File: src/rtl/branch_resolve_bht_pkg.sv
// Shared opcode/func3 codes and constants for the EX branch resolution unit
// and its branch history table.
package branch_resolve_bht_pkg;

   localparam logic [6:0] OPC_BRANCH = 7'b1100011;
   localparam logic [6:0] OPC_JAL    = 7'b1101111;
   localparam logic [6:0] OPC_JALR   = 7'b1100111;

   localparam logic [2:0] FNC_BEQ  = 3'b000;
   localparam logic [2:0] FNC_BNE  = 3'b001;
   localparam logic [2:0] FNC_BLT  = 3'b100;
   localparam logic [2:0] FNC_BGE  = 3'b101;
   localparam logic [2:0] FNC_BLTU = 3'b110;
   localparam logic [2:0] FNC_BGEU = 3'b111;

   localparam int PC_INC   = 4;
   localparam int BHT_INIT = 1;

   typedef enum logic [1:0] {
      CF_NONE,
      CF_BRANCH,
      CF_JAL,
      CF_JALR
   } cf_kind_e;

   function automatic logic is_unsigned_branch(input logic [6:0] opc, input logic [2:0] f3);
      return (opc == OPC_BRANCH) && ((f3 == FNC_BLTU) || (f3 == FNC_BGEU));
   endfunction

endpackage

File: src/rtl/branch_resolve_bht_bht_counter_array.sv
// Flop array of saturating counters: one combinational read port and one
// saturating increment/decrement write port; async reset to weakly not-taken.
module bht_counter_array
   import branch_resolve_bht_pkg::*;
#(
   parameter int DEPTH = 64,
   parameter int CNT_W = 2
) (
   input  logic                     clk,
   input  logic                     rst,
   input  logic [$clog2(DEPTH)-1:0] rd_idx_i,
   output logic [CNT_W-1:0]         rd_cnt_o,
   input  logic                     wr_en_i,
   input  logic [$clog2(DEPTH)-1:0] wr_idx_i,
   input  logic                     wr_inc_i
);

   localparam logic [CNT_W-1:0] CNT_MAX = {CNT_W{1'b1}};
   localparam logic [CNT_W-1:0] CNT_MIN = '0;

   logic [CNT_W-1:0] cnt_q [DEPTH];
   logic [CNT_W-1:0] wr_cur;
   logic [CNT_W-1:0] cnt_d;

   function automatic logic [CNT_W-1:0] sat_step(input logic [CNT_W-1:0] cur,
                                                 input logic             inc);
      logic [CNT_W-1:0] nxt;
      nxt = cur;
      if (inc) begin
         if (cur != CNT_MAX) nxt = cur + 1'b1;
      end else begin
         if (cur != CNT_MIN) nxt = cur - 1'b1;
      end
      return nxt;
   endfunction

   // Reads see the stored value only; a same-cycle write is not forwarded.
   assign rd_cnt_o = cnt_q[rd_idx_i];
   assign wr_cur   = cnt_q[wr_idx_i];
   assign cnt_d    = sat_step(wr_cur, wr_inc_i);

   always_ff @(posedge clk or posedge rst) begin
      if (rst) begin
         for (int i = 0; i < DEPTH; i++) begin
            cnt_q[i] <= CNT_W'(BHT_INIT);
         end
      end else if (wr_en_i) begin
         cnt_q[wr_idx_i] <= cnt_d;
      end
   end

endmodule

File: src/rtl/branch_resolve_bht.sv
// EX-stage branch/jump resolution with BHT prediction for IF, registered
// redirect on mispredict, and branch/mispredict performance counters.
module branch_resolve_bht
   import branch_resolve_bht_pkg::*;
#(
   parameter int XLEN      = 32,
   parameter int BHT_DEPTH = 64,
   parameter int CNT_W     = 2,
   parameter int PERF_W    = 32
) (
   input  logic              clk,
   input  logic              rst,
   input  logic [XLEN-1:0]   if_pc,
   output logic              if_pred_taken,
   input  logic              ex_valid,
   input  logic              ex_stall,
   input  logic [XLEN-1:0]   ex_pc,
   input  logic              ex_pred_taken,
   input  logic [6:0]        opcode,
   input  logic [2:0]        func3,
   input  logic              branch_eq,
   input  logic              branch_lt,
   input  logic [XLEN-1:0]   alu_target,
   output logic              branch_unsign,
   output logic              redirect,
   output logic [XLEN-1:0]   redirect_pc,
   output logic [PERF_W-1:0] perf_branches,
   output logic [PERF_W-1:0] perf_mispredicts
);

   localparam int IDX_W = $clog2(BHT_DEPTH);

   logic [IDX_W-1:0]  if_idx;
   logic [IDX_W-1:0]  ex_idx;
   logic [CNT_W-1:0]  if_cnt;
   cf_kind_e          kind;
   logic              cond;
   logic              resolve;
   logic              br_resolve;
   logic              mispredict;
   logic [XLEN-1:0]   correct_pc;

   logic              redirect_q,     redirect_d;
   logic [XLEN-1:0]   redirect_pc_q,  redirect_pc_d;
   logic [PERF_W-1:0] perf_br_q,      perf_br_d;
   logic [PERF_W-1:0] perf_mp_q,      perf_mp_d;

   logic              unused_bits;

   assign if_idx = if_pc[IDX_W+1:2];
   assign ex_idx = ex_pc[IDX_W+1:2];

   bht_counter_array #(
      .DEPTH (BHT_DEPTH),
      .CNT_W (CNT_W)
   ) u_bht (
      .clk      (clk),
      .rst      (rst),
      .rd_idx_i (if_idx),
      .rd_cnt_o (if_cnt),
      .wr_en_i  (br_resolve),
      .wr_idx_i (ex_idx),
      .wr_inc_i (cond)
   );

   assign if_pred_taken = if_cnt[CNT_W-1];
   assign branch_unsign = is_unsigned_branch(opcode, func3);

   // func3 010/011 under the branch opcode is not a branch at all.
   always_comb begin
      kind = CF_NONE;
      cond = 1'b0;
      unique case (opcode)
         OPC_BRANCH: begin
            kind = CF_BRANCH;
            unique case (func3)
               FNC_BEQ:            cond = branch_eq;
               FNC_BNE:            cond = ~branch_eq;
               FNC_BLT, FNC_BLTU:  cond = branch_lt;
               FNC_BGE, FNC_BGEU:  cond = ~branch_lt;
               default:            kind = CF_NONE;
            endcase
         end
         OPC_JAL:  kind = CF_JAL;
         OPC_JALR: kind = CF_JALR;
         default:  kind = CF_NONE;
      endcase
   end

   // A live redirect squashes whatever wrong-path instruction sits in EX.
   assign resolve    = ex_valid & ~ex_stall & ~redirect_q;
   assign br_resolve = resolve & (kind == CF_BRANCH);
   assign mispredict = resolve & (((kind == CF_BRANCH) & (cond != ex_pred_taken)) |
                                  (kind == CF_JAL) | (kind == CF_JALR));

   always_comb begin
      correct_pc = ex_pc + XLEN'(PC_INC);
      unique case (kind)
         CF_JALR:   correct_pc = {alu_target[XLEN-1:1], 1'b0};
         CF_JAL:    correct_pc = alu_target;
         CF_BRANCH: if (cond) correct_pc = alu_target;
         default:   correct_pc = ex_pc + XLEN'(PC_INC);
      endcase
   end

   always_comb begin
      redirect_d    = mispredict;
      redirect_pc_d = mispredict ? correct_pc : redirect_pc_q;
      perf_br_d     = perf_br_q + PERF_W'(br_resolve);
      perf_mp_d     = perf_mp_q + PERF_W'(mispredict);
   end

   always_ff @(posedge clk or posedge rst) begin
      if (rst) begin
         redirect_q    <= 1'b0;
         redirect_pc_q <= '0;
         perf_br_q     <= '0;
         perf_mp_q     <= '0;
      end else begin
         redirect_q    <= redirect_d;
         redirect_pc_q <= redirect_pc_d;
         perf_br_q     <= perf_br_d;
         perf_mp_q     <= perf_mp_d;
      end
   end

   assign redirect         = redirect_q;
   assign redirect_pc      = redirect_pc_q;
   assign perf_branches    = perf_br_q;
   assign perf_mispredicts = perf_mp_q;

   assign unused_bits = ^{if_pc, ex_pc[1:0], if_cnt[CNT_W-2:0]};

endmodule

File: config.mk
export PLATFORM = ihp-sg13g2
export DESIGN_NAME = branch_resolve_bht
export DESIGN_NICKNAME = d
export VERILOG_FILES = /design/src/rtl/branch_resolve_bht_pkg.sv /design/src/rtl/branch_resolve_bht_bht_counter_array.sv /design/src/rtl/branch_resolve_bht.sv
export SDC_FILE = /design/constraint.sdc
export NUM_CORES = 1
export LEC_CHECK = 0
export ABC_AREA = 1
export ABC_CLOCK_PERIOD_IN_PS = 6200
export BUFFER_PORTS_ARGS = -buffer_cell sg13g2_buf_1
export CAP_MARGIN = 25
export CORE_ASPECT_RATIO = 0.9
export CORE_MARGIN = 17
export CORE_UTILIZATION = 28
export DETAILED_ROUTE_END_ITERATION = 10
export PLACE_DENSITY = 0.54
export REMOVE_ABC_BUFFERS = 1
export SETUP_SLACK_MARGIN = 0.3
export SLEW_MARGIN = 20
export SYNTH_ARGS = -nofsm -noshare
export SYNTH_HDL_FRONTEND = slang
export SYNTH_SLANG_ARGS = --single-unit
File: constraint.sdc
create_clock -name clk -period 6.2 [get_ports clk]
set_input_delay 0.93 -clock clk [delete_from_list [all_inputs] [get_ports clk]]
set_output_delay 0.93 -clock clk [all_outputs]
set_load 0.1 [all_outputs]
File: ihp-sg13g2_excerpts/config.mk
# Excerpt of ihp-sg13g2/config.mk
# A value set with ?= is a default, which the design's own settings replace.
export DONT_USE_CELLS += \
sg13g2_lgcp_1 \
sg13g2_sighold \
sg13g2_slgcp_1 \
sg13g2_dfrbp_2
export IO_PLACER_V ?= Metal2
export IO_PLACER_H ?= Metal3
export CORE_MARGIN ?= 17.5
export PLACE_DENSITY ?= 0.65
export MIN_ROUTING_LAYER    ?= Metal2
export MAX_ROUTING_LAYER    ?= Metal5
File: ihp-sg13g2_excerpts/tech.lef
# Excerpt of ihp-sg13g2/lef/sg13g2_tech.lef
LAYER Metal2
  TYPE ROUTING ;
  DIRECTION VERTICAL ;
  PITCH 0.48 ;
  WIDTH 0.20 ;
END Metal2
LAYER Metal3
  TYPE ROUTING ;
  DIRECTION HORIZONTAL ;
  PITCH 0.42 ;
  WIDTH 0.20 ;
END Metal3
LAYER Metal4
  TYPE ROUTING ;
  DIRECTION VERTICAL ;
  PITCH 0.48 ;
  WIDTH 0.20 ;
END Metal4
LAYER Metal5
  TYPE ROUTING ;
  DIRECTION HORIZONTAL ;
  PITCH 0.42 ;
  WIDTH 0.20 ;
END Metal5
# Excerpt of ihp-sg13g2/lef/sg13g2_stdcell.lef
SITE CoreSite
  CLASS CORE ;
  SIZE 0.48 BY 3.78 ;
END CoreSite
File: ihp-sg13g2_excerpts/setRC.tcl
# Excerpt of ihp-sg13g2/setRC.tcl
# kohm/um and pF/um, for estimates until the routed wires are extracted.
set_layer_rc -layer Metal2 -resistance 2.53519E-03 -capacitance 1.69121E-04
set_layer_rc -layer Metal3 -resistance 1.54329E-03 -capacitance 1.82832E-04
set_layer_rc -layer Metal4 -resistance 6.31424E-04 -capacitance 1.66454E-04
set_layer_rc -layer Metal5 -resistance 6.84051E-04 -capacitance 8.57431E-05
set_wire_rc -signal -resistance 2.07259E-03 -capacitance 1.73072E-04
set_wire_rc -clock -resistance 2.48603E-03 -capacitance 1.44812E-04
File: ihp-sg13g2_excerpts/cells.lib
/* An excerpt, not the whole library; the values are those that the flow read. It holds, for a
   selection of cell families, the type with the most instances after synthesis of run 1. It also
   covers part of the worst setup path after synthesis of run 1. Delay tables are given for some
   arcs of that path, cut to the rows and columns near its slews and loads. Other cells, attributes
   and tables are omitted. */
/* ihp-sg13g2/lib/sg13g2_stdcell_typ_1p20V_25C.lib */
library (sg13g2_stdcell_typ_1p20V_25C) {
  delay_model : table_lookup;
  capacitive_load_unit (1,pf);
  leakage_power_unit : "1pW";
  time_unit : "1ns";
  voltage_unit : "1V";
  nom_temperature : 25;
  nom_voltage : 1.2;
  operating_conditions (sg13g2_stdcell_typ_1p20V_25C) {
    process : 1;
    temperature : 25;
    voltage : 1.2;
  }
  lu_table_template (TIMING_DELAY_7x7ds1) {
    variable_1 : input_net_transition;
    variable_2 : total_output_net_capacitance;
  }
  cell (sg13g2_a21oi_1) {
    area : 9.072;
    pin (Y) {
      direction : "output";
      function : "!((A1*A2)+B1)";
      timing () {
        related_pin : "A2";
        timing_sense : negative_unate;
        timing_type : combinational;
        cell_fall (TIMING_DELAY_7x7ds1) {
          index_1 ("0.0966, 0.174, 0.3294");
          index_2 ("0.001, 0.0234, 0.039");
          values ( \
            "0.0725252, 0.175583, 0.240124", \
            "0.0914559, 0.207923, 0.275062", \
            "0.117786, 0.261257, 0.336195" \
          );
        }
      }
    }
    pin (A1) {
      direction : "input";
      capacitance : 0.00301392;
    }
    pin (A2) {
      direction : "input";
      capacitance : 0.00304949;
    }
    pin (B1) {
      direction : "input";
      capacitance : 0.00287829;
    }
  }
  cell (sg13g2_buf_1) {
    area : 7.2576;
    pin (X) {
      direction : "output";
      function : "A";
      timing () {
        related_pin : "A";
        timing_sense : positive_unate;
        timing_type : combinational;
        cell_rise (TIMING_DELAY_7x7ds1) {
          index_1 ("0.0186, 0.0966, 0.174");
          index_2 ("0.0234, 0.039");
          values ( \
            "0.115315, 0.158891", \
            "0.149228, 0.192875", \
            "0.170779, 0.214343" \
          );
        }
      }
    }
    pin (A) {
      direction : "input";
      capacitance : 0.00226339;
    }
  }
  cell (sg13g2_dfrbpq_1) {
    area : 48.9888;
    cell_leakage_power : 510.516;
    pin (Q) {
      direction : "output";
      function : "IQ";
    }
    pin (CLK) {
      direction : "input";
      capacitance : 0.00276968;
    }
    pin (D) {
      direction : "input";
      capacitance : 0.00141962;
    }
    pin (RESET_B) {
      direction : "input";
      capacitance : 0.00508666;
    }
    ff (IQ,IQN) {
      clear : "RESET_B'";
      clocked_on : "CLK";
      next_state : "D";
    }
  }
  cell (sg13g2_inv_1) {
    area : 5.4432;
    cell_leakage_power : 63.0032;
    pin (Y) {
      direction : "output";
      function : "!(A)";
      timing () {
        related_pin : "A";
        timing_sense : negative_unate;
        timing_type : combinational;
        cell_rise (TIMING_DELAY_7x7ds1) {
          index_1 ("0.0966, 0.174");
          index_2 ("0.001, 0.0234, 0.039");
          values ( \
            "0.0398334, 0.127379, 0.172342", \
            "0.0494593, 0.16103, 0.211237" \
          );
        }
      }
    }
    pin (A) {
      direction : "input";
      capacitance : 0.00286745;
    }
  }
  cell (sg13g2_nand2_1) {
    area : 7.2576;
    cell_leakage_power : 81.2456;
    pin (Y) {
      direction : "output";
      function : "!(A*B)";
    }
    pin (A) {
      direction : "input";
      capacitance : 0.00288593;
    }
    pin (B) {
      direction : "input";
      capacitance : 0.00297812;
    }
  }
  cell (sg13g2_nor2_1) {
    area : 7.2576;
    cell_leakage_power : 82.9235;
    pin (Y) {
      direction : "output";
      function : "!(A+B)";
    }
    pin (A) {
      direction : "input";
      capacitance : 0.00304068;
    }
    pin (B) {
      direction : "input";
      capacitance : 0.00291906;
    }
  }
  cell (sg13g2_o21ai_1) {
    area : 9.072;
    pin (Y) {
      direction : "output";
      function : "!((A1+A2)*B1)";
      timing () {
        related_pin : "A1";
        timing_sense : negative_unate;
        timing_type : combinational;
        cell_rise (TIMING_DELAY_7x7ds1) {
          index_1 ("0.0186, 0.0966, 0.174");
          index_2 ("0.001, 0.0234");
          values ( \
            "0.0668415, 0.223627", \
            "0.0953483, 0.256032", \
            "0.113884, 0.283765" \
          );
        }
      }
    }
    pin (A1) {
      direction : "input";
      capacitance : 0.00337155;
    }
    pin (A2) {
      direction : "input";
      capacitance : 0.0033406;
    }
    pin (B1) {
      direction : "input";
      capacitance : 0.00320963;
    }
  }
}
**Use of the excerpt's cells after synthesis of run 1**

Cells by type:

| cell | number | total area (um2) |
|---|---|---|
| nand2_1 | 229 | 1,662.0 |
| dfrbpq_1 | 225 | 11,022.5 |
| nor2_1 | 159 | 1,154.0 |
| inv_1 | 136 | 740.3 |
| a21oi_1 | 124 | 1,124.9 |
| o21ai_1 | 124 | 1,124.9 |
| buf_1 | 49 | 355.6 |
| other types (27) | 336 | 3,862.4 |
| all cells | 1,382 | 21,046.6 |

**Cell delays on the worst setup path before layout of run 1**

Ideal clock, no wire load.

- Kind: input-to-output
- Arrival at the input port: 0.9300 ns

Arc by arc:

| cell | arc | edge in and out | input transition (ns) | load (pF) | arc delay (ns) |
|---|---|---|---|---|---|
| buf_1 | A to X | fall to fall | 0.0000 | 0.0325 | 0.1202 |
| inv_1 | A to Y | fall to rise | 0.1069 | 0.0271 | 0.1426 |
| buf_1 | A to X | rise to rise | 0.1262 | 0.0309 | 0.1783 |
| a21oi_1 | A2 to Y | rise to fall | 0.1343 | 0.0033 | 0.0929 |
| o21ai_1 | A1 to Y | fall to rise | 0.0528 | 0.0032 | 0.0946 |
| a22oi_1 | A2 to Y | rise to fall | 0.0712 | 0.0027 | 0.0765 |
| mux2_1 | A0 to X | fall to fall | 0.0495 | 0.0032 | 0.1169 |
| o21ai_1 | A2 to Y | fall to rise | 0.0363 | 0.1000 | 0.7507 |

- Arrival: 2.5027 ns
- Required time: 5.2700 ns
- Slack: 2.7673 ns

==> summary.md, run 1 <==
| Metric | Value |
|---|---|
| Status | `finished, final reports clean` |
| Gr ovfl total | `0` |
| Ports | `roughly 210` |
| CP Data Required Time | `about 5300 ps` |
| Maxcap violations | `0` |
| Vias in the first global route | `10700` |
| Pwr dens | `151 nW/µm²` |
| Max-slew violations | `0` |
| Final hold vios | `0` |
| Finish-stage setup viols | `0` |
| Worst setup path endpoint | `if_pred_taken` |
| Antenna Nets Post-Route | `0` |
| Yosys warning total | `1` |
| Share of layout cells above drive strength 1 | `roughly 4.0%` |
| Slew HR | `69.5%` |
| Clock sink total | `225` |
| Crit path from | `if_pc[4]` |
| Max clock buf depth | `3` |
| Overall die height | `294 µm` |
| Mean Syn Cell Area | `15.2 µm²` |
| Critical path cell sequence | `buf_1 -> buf_1 -> buf_1 -> buf_1 -> mux2_1 -> a22oi_1 -> nand2_1 -> nand3_1 -> a21oi_1 -> o21ai_1 -> o21ai_1 -> buf_1` |
| Core Util, Final | `33.1%` |
| Die width | `323 µm` |
| Gpl congestion | `0.522` |
| Arrival time at the worst endpoint | `2720 ps` |
| Nets | `1766` |
| Worst reg2reg endpoint | `perf_mispredicts[27]` |
| Critical Path Sink Type | `primary output` |
| Hold buffer count at cts | `0` |
| Critical path's top delay family | `buffers and inverters` |
| CTS clk-pin slew, worst paths | `20 ps` |
| TNS Setup | `0 ps` |
| Initial Utilization | `28.4%` |
| Period minus WS final | `3650 ps` |
| Clock Latency Late Sink | `260 ps` |
| CP peak stage delay | `320 ps` |
| Core region area | `74200 µm²` |
| Cell mode on critical path | `buf_1` |
| Gr usage total | `7.04%` |
| Peak supply drop | `2.35 mV` |
| WS Path Type | `primary input to primary output` |
| Flops & latches, synth | `around 230` |
| Slowest-stage cell, CP | `buf_1` |
| Post-Route WL | `roughly 52 mm` |
| HP Class | `register to register` |
| Most common cell after layout, fill and taps aside | `buf_1` |
| Lkg Pwr | `3.20 µW` |
| Largest net degree at the start of global routing | `9` |
| CTS H-Tree Depth | `3` |
| DP HPWL | `~41 mm` |
| TritonCTS clock tree | `done` |
| Post-route DRC | `0` |
| Root Driver | `buf_16` |
| Worst setup SP type | `primary input` |
| TritonCTS buffer count | `38` |
| Pins over their fanout limit | `0` |
| Max Fclk | `0.274 GHz` |
| Netlist cell types | `34` |
| Worst-Margin Slew | `764 ps` |
| RSZ-0062 raised after global routing | `false` |
| Via density | `roughly 6.3` |
| Initial antenna violation count | `0` |
| Ys flop type | `dfrbpq_1` |
| Syn-to-layout area delta | `16.8%` |
| PortBufs | `185` |
| Critical path buffer and inverter count | `5` |
| First-pass GRT wire length | `77.5 mm` |
| First drt pass iteration count | `5` |
| Worst r2r src | `redirect` |
| Reg2Reg Setup Slack | `3410 ps` |
| Initial DRC count | `591` |
| Post-Syn Area | `21000 µm²` |
| Levels on crit path | `12` |
| WL per Instance | `around 32 µm` |
| Seq/Total Area, Yosys | `52.4%` |
| Reg2Reg Depth | `13` |
| Hold_ws | `286 ps` |
| CP max FO | `8` |
| Post-Syn Instances | `1382` |
| Fin crit share | `58.9%` |
| Die area | `95000 µm²` |
| Post-CTS Setup Repair Bufs | `0` |
| Skew final | `7.96 ps` |
| Via count | `10400` |
| Most frequent cells in the layout | `buf_1, nand2_1, dfrbpq_1, nor2_1, inv_1` |
| # diodes | `0` |
| # Taps | `0` |
| Post-CTS sizing | `0` |
| Rows | `68` |
[synth_stat cells, types with 6 or more instances]
cell,count,area (µm²)
nand2b_1,34,308
dfrbpq_1,225,11000
inv_1,136,740
buf_1,49,356
or4_1,11,160
nand4_1,23,250
nor3_2,9,147
nand3_1,49,445
a21oi_1,124,1120
nor3_1,23,209
o21ai_1,124,1120
nor2_1,159,1150
xor2_1,16,232
nand2_2,8,87.1
a21o_1,6,76.2
a22oi_1,60,651
xnor2_1,45,653
nand2_1,229,1660
mux2_1,9,163
nor2b_1,16,145
[per-layer routing]
metal	wire length (µm)	share of wire (%)	up-vias	GRT usage [%]
Metal1	-	-	5314	-
Metal2	26900	51	4871	16.5
Metal3	24200	46	199	12.0
Metal5	118	0.23	-	0.0470
Metal4	1100	2.1	4	0.0359
[flip-flops by register name, summed over array words and instances (netlist names)]
register,count
perf_branches,32
redirect_pc,32
u_bht.cnt_q,128
perf_mispredicts,32
redirect,1
[logic make-up (layout without fill, tap and decap cells)]
kind of cell | count (synthesis) | after routing | share of synthesized area, %
muxes | 9 | 9 | 0.776
buffers and inverters | 195 | 469 | 5.85
and+or+nand+nor | 575 | 575 | 22.4
AOI/OAI and AO/OA | 317 | 317 | 14.4
DFF | 225 | 225 | 52.4
xor gates and xnor gates | 61 | 61 | 4.21
[worst min-delay path by stage]
stage | slack, ps | depth (start not counted) | end | from
detailed placement | 280 | 2 | u_bht.cnt_q[26] | u_bht.cnt_q[26]
floorplan | 270 | 2 | u_bht.cnt_q[10] | u_bht.cnt_q[10]
CTS | 290 | 2 | u_bht.cnt_q[8] | u_bht.cnt_q[8]
global placement | 280 | 2 | u_bht.cnt_q[30] | u_bht.cnt_q[30]
finish | 290 | 1 | perf_mispredicts[30] | perf_mispredicts[30]
global route | 300 | 1 | perf_branches[21] | perf_branches[21]
[final cells by class]
cell class,instances,area [µm²]
Clock buffer,42,1910
Clock inverter,1,5.44
Multi-Input combinational cell,962,8790
Fill cell,4887,49600
Timing Repair Buffer,288,2090
Sequential cell,225,11000
Inverter,138,758
[per-stage QoR]
step	area (µm²)	instances	worst slack (ps)	total power (µW)
finish	24600	1656	2550	3720
global route	24600	1656	2360	3810
CTS	24600	1656	2530	3730
detailed placement	22700	1613	2510	2280
global placement	22700	1613	2530	2280
floorplan	20600	1325	1250	2210
[where the power goes]
group	switching [µW]	total, µW	internal [µW]
Clock	463	1450	985
Combinational	214	270	55.5
Sequential	10.6	2000	1980
Total	687	3720	3030
(Power assumes the default switching activity.)
==> run 2: changes to the inputs <==
--- a/config.mk
+++ b/config.mk
@@ -6,7 +6,7 @@
 export NUM_CORES = 1
 export LEC_CHECK = 0
 export ABC_AREA = 1
-export ABC_CLOCK_PERIOD_IN_PS = 6200
+export ABC_CLOCK_PERIOD_IN_PS = 3540
 export BUFFER_PORTS_ARGS = -buffer_cell sg13g2_buf_1
 export CAP_MARGIN = 25
 export CORE_ASPECT_RATIO = 0.9
==> constraint.sdc (replaced) <==
create_clock -name clk -period 3.54 [get_ports clk]
set_input_delay 0.531 -clock clk [delete_from_list [all_inputs] [get_ports clk]]
set_output_delay 0.531 -clock clk [all_outputs]
set_load 0.1 [all_outputs]
==> summary.md, run 2 (synthesis gave the netlist of run 1 again) <==
| Metric | Value |
|---|---|
| Finish-stage setup viols | `0 (unchanged)` |
| Vias in the first global route | `10700 (+0.10%)` |
| Skew final | `12.5 ps (+4.54 ps)` |
| Critical Path Sink Type | `register` |
| CP Data Required Time | `3660 ps (-1610 ps)` |
| Clock Latency Late Sink | `260 ps (about the same)` |
| Metal3 usage | `12.0% (+0.018 points)` |
| Largest net degree at the start of global routing | `9 (unchanged)` |
| Initial Utilization | `28.4% (unchanged)` |
| Critical path buffer and inverter count | `7 (+2)` |
| NetSw | `1210 µW (+76%)` |
| Overall die height | `294 µm (unchanged)` |
| Fin crit share | `84.5%` |
| Worst-Margin Slew | `768 ps (+3.17 ps)` |
| # Taps | `0 (unchanged)` |
| Clock sink total | `225 (unchanged)` |
| Maxcap violations | `0 (unchanged)` |
| Largest register FFs | `128 (unchanged)` |
| Rows | `68 (unchanged)` |
| WS Path Type | `primary input to register` |
| Ports | `212 (unchanged)` |
| Cell mode on critical path | `buf_1` |
| Post-CTS sizing | `0 (unchanged)` |
| Slew HR | `69.4% (-0.13 points)` |
| WL per Instance | `31.4 µm (-0.39%)` |
| Clock power share | `39.0% (about the same)` |
| Flop pwr share | `53.6% (about the same)` |
| Share of layout cells above drive strength 1 | `4.37% (+0.38 points)` |
| Post-Route WL | `52.5 mm (+0.51%)` |
| TNS Setup | `0 ps (unchanged)` |
| Multi-input gate area | `8790 µm² (unchanged)` |
| Reg2Reg Setup Slack | `960 ps (-2450 ps)` |
| Initial antenna violation count | `0 (unchanged)` |
| TritonCTS buffer count | `38 (unchanged)` |
| Max Fclk | `0.334 GHz` |
| CTS clk-pin slew, worst paths | `30 ps (about the same)` |
| DP HPWL | `41.9 mm (+1.7%)` |
| Int Pwr | `5300 µW (+75%)` |
| Comb power frac | `7.3% (about the same)` |
| Register with the most flip-flops | `u_bht.cnt_q` |
| Critical path cell sequence | `buf_1 -> nand2_2 -> buf_1 -> inv_1 -> buf_1 -> buf_1 -> a22oi_1 -> a21oi_1 -> nor4_1 -> nand4_1 -> nand2_1 -> nand2_1 -> nand2_1 -> nand2_1 -> buf_2 -> buf_1 -> o21ai_1` |
| Register area | `11000 µm² (unchanged)` |
| Status | `finished, final reports clean` |
| Metal2 Use GR | `16.6% (+0.072 points)` |
| Pwr dens | `264 nW/µm² (+74%)` |
| Syn-to-layout area delta | `17.4%` |
| Post-route DRC | `0 (unchanged)` |
| Most common cell after layout, fill and taps aside | `buf_1` |
| Sw Ratio | `18.6% (+0.075 points)` |
| Slowest-stage cell, CP | `buf_1` |
| Core Util, Final | `33.3% (+0.19 points)` |
| Lkg Pwr | `3.20 µW (-0.19%)` |
| Max clock buf depth | `3 (unchanged)` |
| Pins over their fanout limit | `0 (unchanged)` |
| Gr usage total | `7.07% (+0.023 points)` |
| # diodes | `0 (unchanged)` |
| Critical path's top delay family | `buffers and inverters` |
| PortBufs | `185 (unchanged)` |
| CTS H-Tree Depth | `3 (unchanged)` |
| Gpl congestion | `0.530 (+1.4%)` |
| Fill cells | `4867 (-0.41%)` |
| Root Driver | `buf_16` |
| Period minus WS final | `approximately 3000 ps` |
| Via count | `10600 (+2.1%)` |
| Nets | `1781 (+0.85%)` |
| First-pass GRT wire length | `77.9 mm (+0.53%)` |
| CP max FO | `8 (unchanged)` |
| Peak supply drop | `4.40 mV (+88%)` |
| Most frequent cells in the layout | `buf_1, nand2_1, dfrbpq_1, nor2_1, inv_1` |
| Via density | `6.34 (+1.1%)` |
| Max-slew violations | `0 (unchanged)` |
| HP Class | `register to register` |
| Worst setup SP type | `primary input` |
| CP peak stage delay | `270 ps (-50 ps)` |
| Final hold vios | `0 (unchanged)` |
| TritonCTS clock tree | `done` |
| Initial DRC count | `495 (-16%)` |
| Die area | `95000 µm² (unchanged)` |
| Grt peak-use layer | `Metal2` |
| RSZ-0062 raised after global routing | `false` |
| Gr ovfl total | `0 (unchanged)` |
| Arrival time at the worst endpoint | `3120 ps (+400 ps)` |
| First drt pass iteration count | `5 (unchanged)` |
| Core region area | `74200 µm² (unchanged)` |
| Die width | `323 µm (unchanged)` |
| Metal4 usage | `0.103% (+0.067 points)` |
| Antenna Nets Post-Route | `0 (unchanged)` |
-- run 2: changes by cell type in the layout (fill, tap and decap cells not counted) --
cell | previous run | this run
buf_1 | 288 | 296
buf_2 | 0 | 5
buf_4 | 0 | 1
buf_8 | 0 | 1
-- run 2: path summary, 6_finish.rpt --
| check | startpoint | to | cells past startpoint |
|---|---|---|---|
| worst max-delay path | ex_pc[2] | u_bht.cnt_q[78] | 17 |
| worst min-delay path | perf_branches[21] | perf_branches[21] | 1 |
| worst max register to register | redirect | perf_mispredicts[27] | 13 |
| worst min register to register | perf_branches[21] | perf_branches[21] | 1 |
| max in group asynchronous | rst | u_bht.cnt_q[114] | 6 |
| min in group asynchronous | rst | perf_branches[1] | 3 |
-- run 2: timing repair --
item                       in CTS  in global routing
setup buffers                   0                  2
setup endpoints to repair       0                  1
hold buffers                    0                  0
-- run 2: final cells by class --
cell class              count  area share, %
repair buffers            303           9.03
flip-flops and latches    225           44.6
multi-input cells         962           35.6
clock inverters             1         0.0220
clock buffers              42           7.71
inverters                 138           3.07
-- run 2: layer usage --
metal   vias up  wire (µm)
Metal2     5013      26800
Metal5        -         90
Metal4        6       1530
Metal1     5353          -
Metal3      229      24100
-- run 2: power groups by stage --
stage | Clock [µW] | Combinational [µW] | Sequential (µW)
after CTS | 2570 | 479 | 3490
after global placement | 0 | 476 | 3520
after detailed placement | 0 | 478 | 3520
after global routing | 2660 | 512 | 3500
after floorplan | 0 | 145 | 3720
final | 2540 | 477 | 3490
-- run 2: through the flow --
| stage | setup slack, ps | std cells | instance area [µm²] | hold WS, ps | total power [µW] |
|---|---|---|---|---|---|
| after floorplan | -1010 | 1325 | 20600 | 266 | 3870 |
| after global placement | 332 | 1626 | 22800 | 280 | 4000 |
| after detailed placement | 310 | 1626 | 22800 | 282 | 4000 |
| after CTS | 604 | 1669 | 24700 | 289 | 6540 |
| after global routing | 371 | 1671 | 24700 | 300 | 6670 |
| final | 548 | 1671 | 24700 | 288 | 6520 |
==> run 3: changes to the inputs <==
--- a/config.mk
+++ b/config.mk
@@ -6,7 +6,7 @@
 export NUM_CORES = 1
 export LEC_CHECK = 0
 export ABC_AREA = 1
-export ABC_CLOCK_PERIOD_IN_PS = 3540
+export ABC_CLOCK_PERIOD_IN_PS = 3100
 export BUFFER_PORTS_ARGS = -buffer_cell sg13g2_buf_1
 export CAP_MARGIN = 25
 export CORE_ASPECT_RATIO = 0.9
==> constraint.sdc (replaced) <==
create_clock -name clk -period 3.1 [get_ports clk]
set_input_delay 0.465 -clock clk [delete_from_list [all_inputs] [get_ports clk]]
set_output_delay 0.465 -clock clk [all_outputs]
set_load 0.1 [all_outputs]
==> summary.md, run 3 (synthesis gave the netlist of run 1 again) <==
| Metric | Value |
|---|---|
| Via density | `6.28 (-1.1%)` |
| Fill cells | `4932 (+1.3%)` |
| Lkg Pwr | `3.18 µW (-0.58%)` |
| Pre-CTS WS | `219 ps (-90.6 ps)` |
| Hold buffer count at cts | `0 (unchanged)` |
| Metal2 WL | `27.4 mm (+2.1%)` |
| Clock Latency Late Sink | `260 ps (about the same)` |
| Largest register FFs | `128 (unchanged)` |
| Max clock buf depth | `3 (unchanged)` |
| Pins over their fanout limit | `0 (unchanged)` |
| Finish-stage setup viols | `0 (unchanged)` |
| Clock sink total | `225 (unchanged)` |
| Critical Path Sink Type | `register` |
| Most common cell after layout, fill and taps aside | `buf_1` |
| Vias in the first global route | `11000 (+2.1%)` |
| First-pass GRT wire length | `79.3 mm (+1.8%)` |
| Rows | `68 (unchanged)` |
| # diodes | `0 (unchanged)` |
| CTS clk-pin slew, worst paths | `20 ps (about the same)` |
| Gpl congestion | `0.553 (+4.4%)` |
| Pwr dens | `299 nW/µm² (+14%)` |
| Initial Utilization | `28.4% (unchanged)` |
| First drt pass iteration count | `4 (-1)` |
| Most frequent cells in the layout | `buf_1, nand2_1, dfrbpq_1, nor2_1, inv_1` |
| Overall die height | `294 µm (unchanged)` |
| Share of layout cells above drive strength 1 | `5.15% (+0.79 points)` |
| TritonCTS buffer count | `38 (unchanged)` |
| Nets | `1798 (+0.95%)` |
| Post-Route WL | `53.5 mm (+1.8%)` |
| Max Fclk | `0.379 GHz` |
| Hold_ws | `287 ps (-0.975 ps)` |
| Gr usage total | `7.21% (+0.14 points)` |
| Metal4 routed WL | `1.32 mm (-13%)` |
| Ports | `212 (unchanged)` |
| Maxcap violations | `0 (unchanged)` |
| Period minus WS final | `2640 ps` |
| Initial DRC count | `554 (+12%)` |
| Post-route DRC | `0 (unchanged)` |
| Antenna Nets Post-Route | `0 (unchanged)` |
| WL per Instance | `31.7 µm (+0.77%)` |
| Skew final | `10.0 ps (-2.50 ps)` |
| CP Data Required Time | `3240 ps (-420 ps)` |
| Status | `finished, final reports clean` |
| WS Path Type | `primary input to register` |
| Die width | `323 µm (unchanged)` |
| CTS H-Tree Depth | `3 (unchanged)` |
| HP Class | `register to register` |
| PortBufs | `185 (unchanged)` |
| Syn-to-layout area delta | `18.4%` |
| Peak supply drop | `6.79 mV (+54%)` |
| Metal3 wire length | `24.7 mm (+2.8%)` |
| Largest net degree at the start of global routing | `9 (unchanged)` |
| Gr ovfl total | `0 (unchanged)` |
| Slew HR | `80.7% (+11 points)` |
| DP HPWL | `42.4 mm (+1.0%)` |
| Via count | `10600 (-0.057%)` |
| Worst-Margin Slew | `484 ps (-283 ps)` |
| CP max FO | `8 (unchanged)` |
| # Taps | `0 (unchanged)` |
| RSZ-0062 raised after global routing | `false` |
| Fin crit share | `85.0%` |
| Min setup slack post-route | `465 ps (-83.2 ps)` |
| Max-slew violations | `0 (unchanged)` |
| Initial antenna violation count | `0 (unchanged)` |
| Arrival time at the worst endpoint | `2780 ps (-340 ps)` |
| Die area | `95000 µm² (unchanged)` |
| Worst setup SP type | `primary input` |
| Root Driver | `buf_16` |
| Register with the most flip-flops | `u_bht.cnt_q` |
| TritonCTS clock tree | `done` |
| Final hold vios | `0 (unchanged)` |
| Core region area | `74200 µm² (unchanged)` |
## run 3: worst max-delay path: stages
cell	delay [ps]
buf_1	150
nand2_2	90
nor2_2	190
nand3_1	210
nor3_2	160
nand4_1	180
nor3_2	140
nand4_1	170
nor3_2	190
nand4_1	330
nor3_2	200
nand2_2	90
nand2_2	40
nand3_1	80
nand2b_2	50
nand2_2	30
## run 3: path summary, 6_finish.rpt
path	start	end	slack (ps)	depth (start not counted)
max in group asynchronous	rst	redirect_pc[31]	1700	5
worst max register to register	redirect	perf_mispredicts[27]	730	14
worst min-delay path	redirect_pc[11]	redirect_pc[11]	290	2
worst min register to register	redirect_pc[11]	redirect_pc[11]	290	2
worst max-delay path	ex_pc[6]	redirect_pc[31]	460	16
min in group asynchronous	rst	perf_mispredicts[10]	630	2
## run 3: area by class of cell
cell class / instances / area (µm²) / share of cell area [%]
Timing Repair Buffer: 320 / 2430 / 9.73
Clock buffer: 42 / 1910 / 7.64
Inverter: 138 / 758 / 3.04
Sequential cell: 225 / 11000 / 44.2
Clock inverter: 1 / 5.44 / 0.0218
Multi-Input combinational cell: 962 / 8810 / 35.3
## run 3: per-stage QoR
stage,area [µm²],std cells,utilization (%),setup TNS (ps),total power [µW]
after floorplan,20600,1325,-,-310640,4410
after global placement,23000,1643,31.0,0,4580
after detailed placement,23000,1643,31.0,0,4580
after CTS,24900,1686,33.6,0,7490
after global routing,24900,1688,33.6,0,7640
final,24900,1688,33.6,0,7460
## run 3: routing by layer
| metal | part of all wire [%] | vias to the layer above | GRT usage (%) |
|---|---|---|---|
| Metal5 | 0 | - | 0 |
| Metal4 | 2.5 | 0 | 0.121 |
| Metal3 | 46 | 189 | 12.2 |
| Metal2 | 51 | 5015 | 17.0 |
| Metal1 | - | 5391 | - |
## run 3: timing repair
action                                  CTS  global route
gates resized for setup                   0             2
setup buffers                             0             2
endpoints found under the setup margin    0             7
## run 3: report_power, final
| part | internal, µW | switching [µW] |
|---|---|---|
| sequential | 3970 | 21.8 |
| clock | 1970 | 943 |
| combinational | 124 | 433 |
| total | 6060 | 1400 |
